### config.mk
export PLATFORM = asap7
export DESIGN_NAME = full_adder
export DESIGN_NICKNAME = d
export VERILOG_FILES = /design/src/rtl/full_adder_pkg.sv /design/src/rtl/full_adder_half_adder.sv /design/src/rtl/full_adder.sv
export SDC_FILE = /design/constraint.sdc
export NUM_CORES = 1
export LEC_CHECK = 0
export BUFFER_PORTS_ARGS = -buffer_cell BUFx2_ASAP7_75t_R
export CORE_AREA = 1.2 1.2 5.3 5.5
export CORNER = TC
export DETAILED_ROUTE_END_ITERATION = 8
export DIE_AREA = 0 0 6.5 6.7
export GPL_TIMING_DRIVEN = 0
export SYNTH_ARGS = -nofsm -noshare
export SYNTH_HDL_FRONTEND = slang
export SYNTH_SLANG_ARGS = --single-unit
### constraint.sdc
# times in ps, capacitances in fF
create_clock -name clk -period 250 [get_ports clk]
set_clock_uncertainty 5 [all_clocks]
set_input_delay 62.5 -clock clk [delete_from_list [all_inputs] [get_ports clk]]
set_output_delay 62.5 -clock clk [all_outputs]
set_load 1 [all_outputs]
### src/rtl/full_adder_pkg.sv
// full_adder_pkg: shared width limits and result record for the full_adder slice.
package full_adder_pkg;
  localparam int FA_WIDTH_DEFAULT = 1;
  localparam int FA_WIDTH_MAX = 64;
  typedef struct packed {
    logic cout;
    logic [FA_WIDTH_MAX-1:0] sum;
    logic ovf;
  } result_t;
endpackage

### src/rtl/full_adder_half_adder.sv
// half_adder: combinational one-bit half adder, two per full-adder bit stage.
module half_adder (
  input  logic x,
  input  logic y,
  output logic s,
  output logic c
);
  assign s = x ^ y;
  assign c = x & y;
endmodule

### src/rtl/full_adder.sv
// full_adder: registered WIDTH-bit ripple-carry adder with one-cycle latency.
// Define FULL_ADDER_OVF_EN to add the registered signed-overflow output ovf.
module full_adder
  import full_adder_pkg::*;
#(
  parameter int WIDTH = FA_WIDTH_DEFAULT
) (
  input  logic             clk,
  input  logic             rst_n,
  input  logic [WIDTH-1:0] a,
  input  logic [WIDTH-1:0] b,
  input  logic             cin,
  input  logic             in_valid,
  output logic [WIDTH-1:0] sum,
  output logic             cout,
  output logic             out_valid
`ifdef FULL_ADDER_OVF_EN
  ,
  output logic             ovf
`endif
);
  logic [WIDTH:0] carry;
  logic [WIDTH-1:0] p, s, c_lo, c_hi;
  logic [WIDTH-1:0] sum_d, sum_q;
  logic cout_d, cout_q, valid_d, valid_q;
  assign carry[0] = cin;
  for (genvar i = 0; i < WIDTH; i++) begin : g_bit
    half_adder u_ha0 (.x(a[i]), .y(b[i]), .s(p[i]), .c(c_lo[i]));
    half_adder u_ha1 (.x(p[i]), .y(carry[i]), .s(s[i]), .c(c_hi[i]));
    assign carry[i+1] = c_lo[i] | c_hi[i];
  end
  // Idle cycles keep the last result so operands are don't-care without in_valid.
  always_comb begin
    sum_d   = in_valid ? s : sum_q;
    cout_d  = in_valid ? carry[WIDTH] : cout_q;
    valid_d = in_valid;
  end
  always_ff @(posedge clk or negedge rst_n) begin
    if (!rst_n) begin
      sum_q   <= '0;
      cout_q  <= 1'b0;
      valid_q <= 1'b0;
    end else begin
      sum_q   <= sum_d;
      cout_q  <= cout_d;
      valid_q <= valid_d;
    end
  end
  assign sum       = sum_q;
  assign cout      = cout_q;
  assign out_valid = valid_q;
`ifdef FULL_ADDER_OVF_EN
  logic ovf_d, ovf_q;
  always_comb begin
    ovf_d = in_valid ? carry[WIDTH-1] ^ carry[WIDTH] : ovf_q;
  end
  always_ff @(posedge clk or negedge rst_n) begin
    if (!rst_n) ovf_q <= 1'b0;
    else ovf_q <= ovf_d;
  end
  assign ovf = ovf_q;
`endif
endmodule

==> summary.txt, run 1 <==
Detailed routing
  – Routed wl M3: 12 µm
  – DRT iter0 DRCs: 2
  – Vias per cell: 2.82
  – WL final: 38 µm
  – WL/cell: 0.679 µm
  – Pre-antenna DRT Iters: 2
  – DR DRC count: 0
  – Routed vias: 158
  – Top sig layer: M5
  – Routed Antenna Nets: 0
  – M4 Routed Length: 9 µm
  – WL M2: 14 µm

Worst setup path
  – CP arrival: 125 ps
  – Crit path largest cell delay: 60 ps
  – Crit path max-delay family: flip-flops
  – WP data required: 183 ps
  – CP Buf/Inv Count: 2
  – Critical path type: reg -> out
  – Worst Setup End Kind: primary output
  – CP max stage cell: DFFASRHQNx1
  – Cells along the critical path: INVx2 -> BUFx2
  – Crit start category: register
  – CP max FO: 2

Final layout
  – Fin nets: 34
  – Area Overhead vs Synth: 95.4%
  – Final std cells w/o fill: 56
  – Share of layout cells above drive strength 1: 0.615
  – # diodes: 0

Floorplan
  – Num ports: 9
  – Die Wd: 6.50 µm
  – Die height: 6.70 µm
  – Full die area: 43.6 µm²
  – Site Rows: 15
  – Initial Util: 0.117
  – Core area: 16.4 µm²

Logic synthesis
  – Most instantiated library cell after synthesis: DFFASRHQNx1
  – Mapped Area: 1.93 µm²
  – Cells after Synth: 12
  – Post-synth top area cell: DFFASRHQNx1
  – Syn avg cell area: 0.160 µm²
  – Async SR Flop Fraction: 1.00
  – Flops & latches, synth: 3
  – Sequential share of the synthesized area: 0.591
  – Synth Flop Type: DFFASRHQNx1
  – Share of the synthesized area in the top cell type: 0.591
  – Yosys warnings: 1
  – Most frequent cells after synthesis: DFFASRHQNx1, INVx2, NAND2x1, OA21x2
  – Top cells by area, synth: DFFASRHQNx1, FAx1, OA21x2
  – Netlist cell types: 7

STA
  – Final Max Slew Viols: 0
  – Crit path time final: 192 ps
  – Worst slew margin relative to its limit: 0.863
  – Crit share post-route: 0.770
  – Final hold slack: 14.6 ps
  – RSZ-0062 raised after global routing: no
  – Setup violators final: 0
  – Worst Max-Slew Pin Slew: 43.9 ps
  – Final hold vios: 0
  – Max Clk Rate: 5200 MHz
  – Final setup TNS: 0 ps
  – Final WS setup: 57.6 ps

Placement
  – Dpl ws: 59.7 ps
  – Placer congestion estimate: 0.451
  – Final HPWL DP: 32 µm
  – Placed Cells: 52
  – PortBufs: 8

Power and ir drop
  – Pwr dens: 12200 nW/µm²
  – Leakage: 1.87 nW
  – Largest vdd supply drop: 1.14 mV

Clock tree
  – Clock root cell: BUFx2
  – CTS tree: done
  – Hold_buf cts: 0
  – Post-CTS setup buffer count: 0
  – CTS buffer count: 3
  – Reg clk slew, reported paths: 9 ps
  – CTS resizes: 0
  – CTS max path bufs: 2
  – Htree depth: 1
  – Clock Sinks: 3
  – Worst-Skew Late Latency: 34 ps

Global routing
  – Vias in the first global route: 176
  – GRT Total Usage: 0.0142
  – Largest net degree at the start of global routing: 6
  – GR Overflow Total: 0
  – First-pass GRT wire length: 66 µm

Flow run
  – Max Cap Viol: 0

Min path
  – Hold Crit Class: in -> async

Outcome
  – Status: finished clean
==> per-layer routing <==
| metal | vias to the layer above | track usage |
|---|---|---|
| M1 | 56 | - |
| M2 | 86 | 0.0223 |
| M3 | 12 | 0.0183 |
| M4 | 4 | 0.0204 |
| M5 | 0 | 0.0123 |
| M6 | 0 | 0 |
| M7 | - | 0 |
==> final cells by class <==
type,instances,area [µm²]
inverters,3,0.160
flip-flops and latches,3,1.14
repair buffers,8,0.583
fillers,89,12.6
multi-input cells,5,0.583
clock buffers,4,0.292
tie cells,3,0.131
well taps,30,0.875
==> layout by cell type (no fill, tap or decap) <==
| master | Yosys | layout |
|---|---|---|
| INVx1 | 1 | 1 |
| TIEHIx1 | 1 | 3 |
| DFFASRHQNx1 | 3 | 3 |
| OA21x2 | 2 | 2 |
| INVx2 | 2 | 2 |
| FAx1 | 1 | 1 |
| BUFx2 | 0 | 12 |
| NAND2x1 | 2 | 2 |
==> through the flow <==
| step | util | cell area, µm² | power, mW |
|---|---|---|---|
| 6_report | 0.229 | 3.76 | 0.0458 |
| 5_1_grt | 0.229 | 3.76 | 0.0483 |
| 4_1_cts | 0.229 | 3.76 | 0.0464 |
| 3_5_place_dp | 0.212 | 3.47 | 0.0232 |
| 3_3_place_gp | 0.212 | 3.47 | 0.0231 |
| 2_1_floorplan | - | 2.01 | 0.0189 |
==> path summary, 6_finish.rpt <==
| path | start | end | slack [ps] | depth (start not counted) |
|---|---|---|---|---|
| max | cout | cout | 58 | 2 |
| min | rst_n | out_valid | 15 | 1 |
| max reg2reg | cout | cout | 135 | 2 |
| min reg2reg | sum | sum | 68 | 2 |
| max in group asynchronous | rst_n | cout | 212 | 1 |
| min in group clk | in_valid | out_valid | 33 | 1 |
==> state kept, by name, summed over array words and instances, names as in the netlist <==
register   flops
sum            1
cout           1
out_valid      1
==> kinds of logic (layout without fill, tap and decap cells) <==
logic type / Yosys count / in the layout / share of synthesized area
AO/OA/AOI/OAI: 2 / 2 / 0.106
other: 1 / 3 / 0.0227
flip-flops: 3 / 3 / 0.591
AND/OR/NAND/NOR: 2 / 2 / 0.0909
adder cells (fa/ha/maj): 1 / 1 / 0.106
buffers and inverters: 3 / 15 / 0.0833
==> power by group <==
group	total [mW]	leakage [nW]	internal, mW	switching, mW
Combinational	0.00835	1.05	0.00443	0.00392
Sequential	0.0145	0.554	0.0138	0.000733
Clock	0.0230	0.273	0.0159	0.00705
Total	0.0458	1.87	0.0341	0.0117
Power figures use the tool's default switching activity.
==> run 2: changes to the inputs <==
Settings changed: ABC_AREA from default to 1.
Clock period 250 ps to 200 ps, I/O delays scaled along.
==> run 2 against run 1 <==
Critical path depth stayed put. Via count up 15%. Flip-flop and latch count stayed put. Register-to-register slack got worse by 81 ps. Clock-buffer cell count is the same. Combinational power is 110% higher. Cell count increased by 14%.
==> summary.txt, run 2 <==
Floorplan
  – Core area: 16.4 µm² (unchanged)
  – Full die area: 43.6 µm² (unchanged)
  – Die Wd: 6.50 µm (unchanged)
  – Initial Util: 0.158 (+0.0408)
  – Num ports: 9 (unchanged)
  – Die height: 6.70 µm (unchanged)
  – Site Rows: 15 (unchanged)

Clock tree
  – CTS tree: done
  – Reg clk slew, reported paths: 10 ps (about the same)
  – CTS max path bufs: 2 (unchanged)
  – Htree depth: 1 (unchanged)
  – CTS buffer count: 3 (unchanged)
  – Clock Sinks: 3 (unchanged)
  – Clock root cell: BUFx2
  – Worst-Skew Late Latency: 34 ps (about the same)
  – CTS resizes: 0 (unchanged)

Logic synthesis
  – Top cells by area, synth: DFFASRHQNx1, NAND2x2, INVx6
  – Synth Flop Type: DFFASRHQNx1
  – Syn avg cell area: 0.153 µm² (-4.8%)
  – Most instantiated library cell after synthesis: NAND2x2
  – Async SR Flop Fraction: 1.00 (unchanged)
  – Sequential share of the synthesized area: 0.438 (-0.153)
  – Netlist cell types: 8 (+1)
  – Mapped Area: 2.60 µm² (+35%)
  – Cells after Synth: 17 (+5)
  – Yosys warnings: 1 (unchanged)
  – Post-synth top area cell: DFFASRHQNx1
  – Share of the synthesized area in the top cell type: 0.438 (-0.153)
  – Most frequent cells after synthesis: NAND2x2, DFFASRHQNx1, INVx1
  – Flops & latches, synth: 3 (unchanged)

Detailed routing
  – WL final: 41 µm (+7.9%)
  – Routed vias: 182 (+15%)
  – Pre-antenna DRT Iters: 1 (-1)
  – DR DRC count: 0 (unchanged)
  – Routed Antenna Nets: 0 (unchanged)
  – WL/cell: 0.641 µm (-5.6%)
  – DRT iter0 DRCs: 0 (-2)
  – Vias per cell: 2.84 (+0.79%)

STA
  – Final Max Slew Viols: 0 (unchanged)
  – Final setup TNS: 0 ps (unchanged)
  – Final hold vios: 0 (unchanged)
  – Max Clk Rate: 5180 MHz
  – RSZ-0062 raised after global routing: no
  – Crit path time final: 193 ps
  – Worst slew margin relative to its limit: 0.858 (-0.00523)
  – Crit share post-route: 0.965
  – Setup violators final: 0 (unchanged)
  – Worst Max-Slew Pin Slew: 45.5 ps (+1.67 ps)
  – Final hold slack: 16.7 ps (+2.17 ps)
  – Final WS setup: 6.96 ps (-50.6 ps)

Worst setup path
  – Reg2reg start: cout
  – WP data required: 145 ps (-38 ps)
  – Crit start category: register
  – CP max FO: 2 (unchanged)
  – Worst Setup End Kind: primary output
  – CP arrival: 138 ps (+13 ps)
  – Critical path type: reg -> out
  – Critical Path Source: sum

Placement
  – Dpl cell area: 4.14 µm² (+19%)
  – PortBufs: 8 (unchanged)
  – Placed Cells: 57 (+9.6%)
  – Placer congestion estimate: 0.450 (-0.18%)
  – Dpl ws: 24.5 ps (-35.2 ps)
  – Final HPWL DP: 38.4 µm (+20%)

Power and ir drop
  – Pwr Total: 0.0654 mW (+43%)
  – Leakage: 2.74 nW (+46%)
  – Pwr dens: 14000 nW/µm² (+15%)
  – Largest vdd supply drop: 1.92 mV (+68%)

Global routing
  – First-pass GRT wire length: 70 µm (+6.1%)
  – Vias in the first global route: 187 (+6.3%)
  – GR Overflow Total: 0 (unchanged)
  – Largest net degree at the start of global routing: 5 (-1)
  – GRT Total Usage: 0.0159 (+0.00171)

Min path
  – Hold Crit Class: in -> async

Final layout
  – Commonest non-fill, non-tap cell in the layout: BUFx2
  – Share of layout cells above drive strength 1: 0.647 (+0.0317)
  – Most frequent cells in the layout: BUFx2, NAND2x2, INVx1, DFFASRHQNx1, TIEHIx1
  – Final std cells w/o fill: 64 (+14%)
  – # diodes: 0 (unchanged)
  – Filler cell count: 97 (+9.0%)
  – Final Cell Area: 4.68 µm² (+24%)
  – Area Overhead vs Synth: 80.4%
  – Fin nets: 42 (+24%)
  – Layout Utilization: 0.285 (+0.0560)

Outcome
  – Status: finished clean

Flow run
  – Max Cap Viol: 0 (unchanged)
-- run 2: what timing repair did --
item	in CTS	in global routing
hold buffers	0	1
setup buffers	0	2
setup endpoints to repair	0	2
hold endpoints to repair	0	3
-- run 2: cell type report --
class / count / area [µm²] / area share
flip-flops and latches: 3 / 1.14 / 0.243
multi-input cells: 7 / 0.962 / 0.206
well taps: 30 / 0.875 / 0.187
repair buffers: 11 / 0.831 / 0.178
inverters: 6 / 0.452 / 0.0966
clock buffers: 4 / 0.292 / 0.0623
tie cells: 3 / 0.131 / 0.0280
-- run 2: worst max-delay path, stage by stage, from the launching register on --
cell and delay, ps:
DFFASRHQNx1 72, INVx6 12, BUFx2 19
-- run 2: per-layer routing --
layer | part of all wire | vias to the layer above | global-route usage | wire length [µm]
M4 | 0.22 | 3 | 0.0291 | 9
M2 | 0.37 | 94 | 0.0223 | 15
M1 | - | 72 | - | -
M6 | 0 | 0 | 0 | 0
M7 | 0 | - | 0 | 0
M5 | 0.024 | 0 | 0.0113 | 1
M3 | 0.37 | 13 | 0.0198 | 15
-- run 2: cell families after synthesis --
logic type    share of synthesized area
simple gates                      0.292
fa+ha+maj                        0.0787
other cells                      0.0169
buf+inv                           0.174
flops                             0.438
-- run 2: final timing paths --
kind                        endpoint  slack [ps]  depth (start not counted)
setup / recovery                 sum           7                          2
hold / removal                  cout          17                          2
setup reg to reg                cout          54                          4
hold reg to reg                  sum          92                          4
max in group asynchronous  out_valid         159                          2
min in group clk           out_valid          22                          1
-- run 2: power breakdown --
part / switching, mW / internal [mW] / leakage (nW) / total (mW)
clock network: 0.00909 / 0.0199 / 0.273 / 0.0290
logic: 0.00865 / 0.00896 / 1.94 / 0.0176
registers: 0.00228 / 0.0165 / 0.526 / 0.0188
==> run 3: changes to the inputs <==
Settings changed: CTS_BUF_LIST from default to BUFx4_ASAP7_75t_R BUFx8_ASAP7_75t_R.
==> run 3 against run 2 <==
Global-route usage about the same. Critical path depth unchanged. Via count down 1.6%. Critical endpoint unchanged. Wire length unchanged. Cell count unchanged. Highest routed layer unchanged. Clock-buffer cell count unchanged. Flip-flop and latch count unchanged. Combinational power up 14%. Critical path type unchanged. Utilization up 1.6 points. First-iteration DRC count unchanged. Design area up 5.6%. Fmax down 3.7%. The flow now finishes with violations (negative setup slack).
==> summary.txt, run 3 (synthesis gave the netlist of run 2 again) <==
Outcome
  – Failing checks: negative setup slack
  – Status: finished with violations

Worst setup path
  – Crit start category: register
  – Reg2reg start: cout
  – Worst Setup End Kind: primary output
  – CP Buf/Inv Count: 2 (unchanged)
  – Critical Path Source: sum
  – CP max stage cell: DFFASRHQNx1
  – Crit path max-delay family: flip-flops
  – WP data required: 145 ps (about the same)
  – Cells along the critical path: INVx6 -> BUFx6f
  – Crit path largest cell delay: 72 ps (about the same)
  – CP max FO: 2 (unchanged)
  – Critical path type: reg -> out
  – CP arrival: 146 ps (+8 ps)

Detailed routing
  – Routed Antenna Nets: 0 (unchanged)
  – M4 Routed Length: 9 µm (unchanged)
  – WL M2: 14 µm (-6.7%)
  – Pre-antenna DRT Iters: 1 (unchanged)
  – Routed vias: 179 (-1.6%)
  – WL/cell: 0.641 µm (unchanged)
  – Vias per cell: 2.80 (-1.6%)
  – WL final: 41 µm (unchanged)
  – DR DRC count: 0 (unchanged)
  – DRT iter0 DRCs: 0 (unchanged)
  – Routed wl M3: 14 µm (-6.7%)

Final layout
  – Most frequent cells in the layout: BUFx2, NAND2x2, BUFx4
  – Area Overhead vs Synth: 90.5%
  – Commonest non-fill, non-tap cell in the layout: BUFx2
  – Filler cell count: 94 (-3.1%)
  – Share of layout cells above drive strength 1: 0.647 (unchanged)
  – # diodes: 0 (unchanged)
  – Layout Utilization: 0.301 (+0.0160)
  – Final std cells w/o fill: 64 (unchanged)
  – Fin nets: 42 (unchanged)
  – Final Cell Area: 4.94 µm² (+5.6%)

Clock tree
  – Clock Sinks: 3 (unchanged)
  – CTS max path bufs: 2 (unchanged)
  – CTS buffer count: 3 (unchanged)
  – Htree depth: 1 (unchanged)
  – CTS tree: done
  – Clock root cell: BUFx4
  – Worst-Skew Late Latency: 44 ps (+10 ps)
  – Reg clk slew, reported paths: 10 ps (about the same)

Floorplan
  – Core area: 16.4 µm² (unchanged)
  – Full die area: 43.6 µm² (unchanged)
  – Num ports: 9 (unchanged)
  – Die height: 6.70 µm (unchanged)
  – Site Rows: 15 (unchanged)
  – Die Wd: 6.50 µm (unchanged)
  – Initial Util: 0.158 (unchanged)

STA
  – Max Clk Rate: 4990 MHz (-3.7%)
  – Worst Max-Slew Pin Slew: 45.5 ps (-0.000641 ps)
  – Crit share post-route: 1.00 (+0.0375)
  – Final Max Slew Viols: 0 (unchanged)
  – Setup violators final: 2 (+2)
  – Final hold vios: 0 (unchanged)
  – Final hold slack: 6.85 ps (-9.87 ps)
  – Crit path time final: 201 ps (+7.51 ps)
  – Final setup TNS: -1.05 ps (-1.05 ps)
  – RSZ-0062 raised after global routing: yes
  – Final WS setup: -0.554 ps (-7.51 ps)
  – Worst slew margin relative to its limit: 0.858 (about the same)

Placement
  – Dpl ws: 24.5 ps (unchanged)
  – Dpl cell area: 4.14 µm² (unchanged)
  – Final HPWL DP: 38.4 µm (unchanged)
  – Placed Cells: 57 (unchanged)
  – PortBufs: 8 (unchanged)
  – Placer congestion estimate: 0.450 (unchanged)

Min path
  – Hold Crit Class: in -> async

Global routing
  – Largest net degree at the start of global routing: 5 (unchanged)
  – GR Overflow Total: 0 (unchanged)
  – GRT Total Usage: 0.0162 (+0.000342)
  – First-pass GRT wire length: 72 µm (+2.9%)
  – Vias in the first global route: 198 (+5.9%)

Power and ir drop
  – Pwr dens: 16800 nW/µm² (+21%)
  – Pwr Total: 0.0833 mW (+27%)
  – Leakage: 3.22 nW (+18%)
  – Largest vdd supply drop: 2.46 mV (+28%)

Flow run
  – Max Cap Viol: 0 (unchanged)
## run 3: worst register-to-register path, stage delays in order (launching register included)
cell	delay [ps]
DFFASRHQNx1	72
INVx6	13
BUFx3	20
NAND2x2	11
NAND2x2	9
## run 3: worst paths after layout
check                                 end  slack (ps)  cells past startpoint
worst max-delay path                  sum        -0.6                      2
worst min-delay path                 cout           7                      2
worst max register to register       cout          53                      4
worst min register to register        sum          93                      4
max in group asynchronous       out_valid         170                      2
min in group clk                out_valid          12                      1
## run 3: report_power, final
part / switching, mW / total [mW] / leakage (nW) / internal (mW)
clock: 0.00913 / 0.0444 / 0.477 / 0.0353
combinational: 0.00905 / 0.0201 / 2.22 / 0.0110
sequential: 0.00229 / 0.0188 / 0.526 / 0.0165
total: 0.0205 / 0.0833 / 3.22 / 0.0628
## run 3: layer usage
metal  part of all wire  vias to the layer above  track usage
M2                 0.34                       91       0.0240
M5                0.024                        0      0.00926
M3                 0.34                       13       0.0213
M1                    -                       72            -
M4                 0.22                        3       0.0291
M7                    0                        -            0
M6                    0                        0            0
## run 3: cell type report
type | instances | area (µm²) | area share
tie | 3 | 0.131 | 0.0265
clock buffer | 4 | 0.408 | 0.0826
timing repair buffer | 11 | 0.977 | 0.198
inverter | 6 | 0.452 | 0.0914
tap | 30 | 0.875 | 0.177
sequential | 3 | 1.14 | 0.230
multi-input combinational | 7 | 0.962 | 0.195
## run 3: timing repair
item,in CTS,in global routing
setup endpoints to repair,2,2
gates cloned,0,0
resized for setup,4,0
hold buffers,1,0
setup buffers,2,0
hold endpoints to repair,3,0
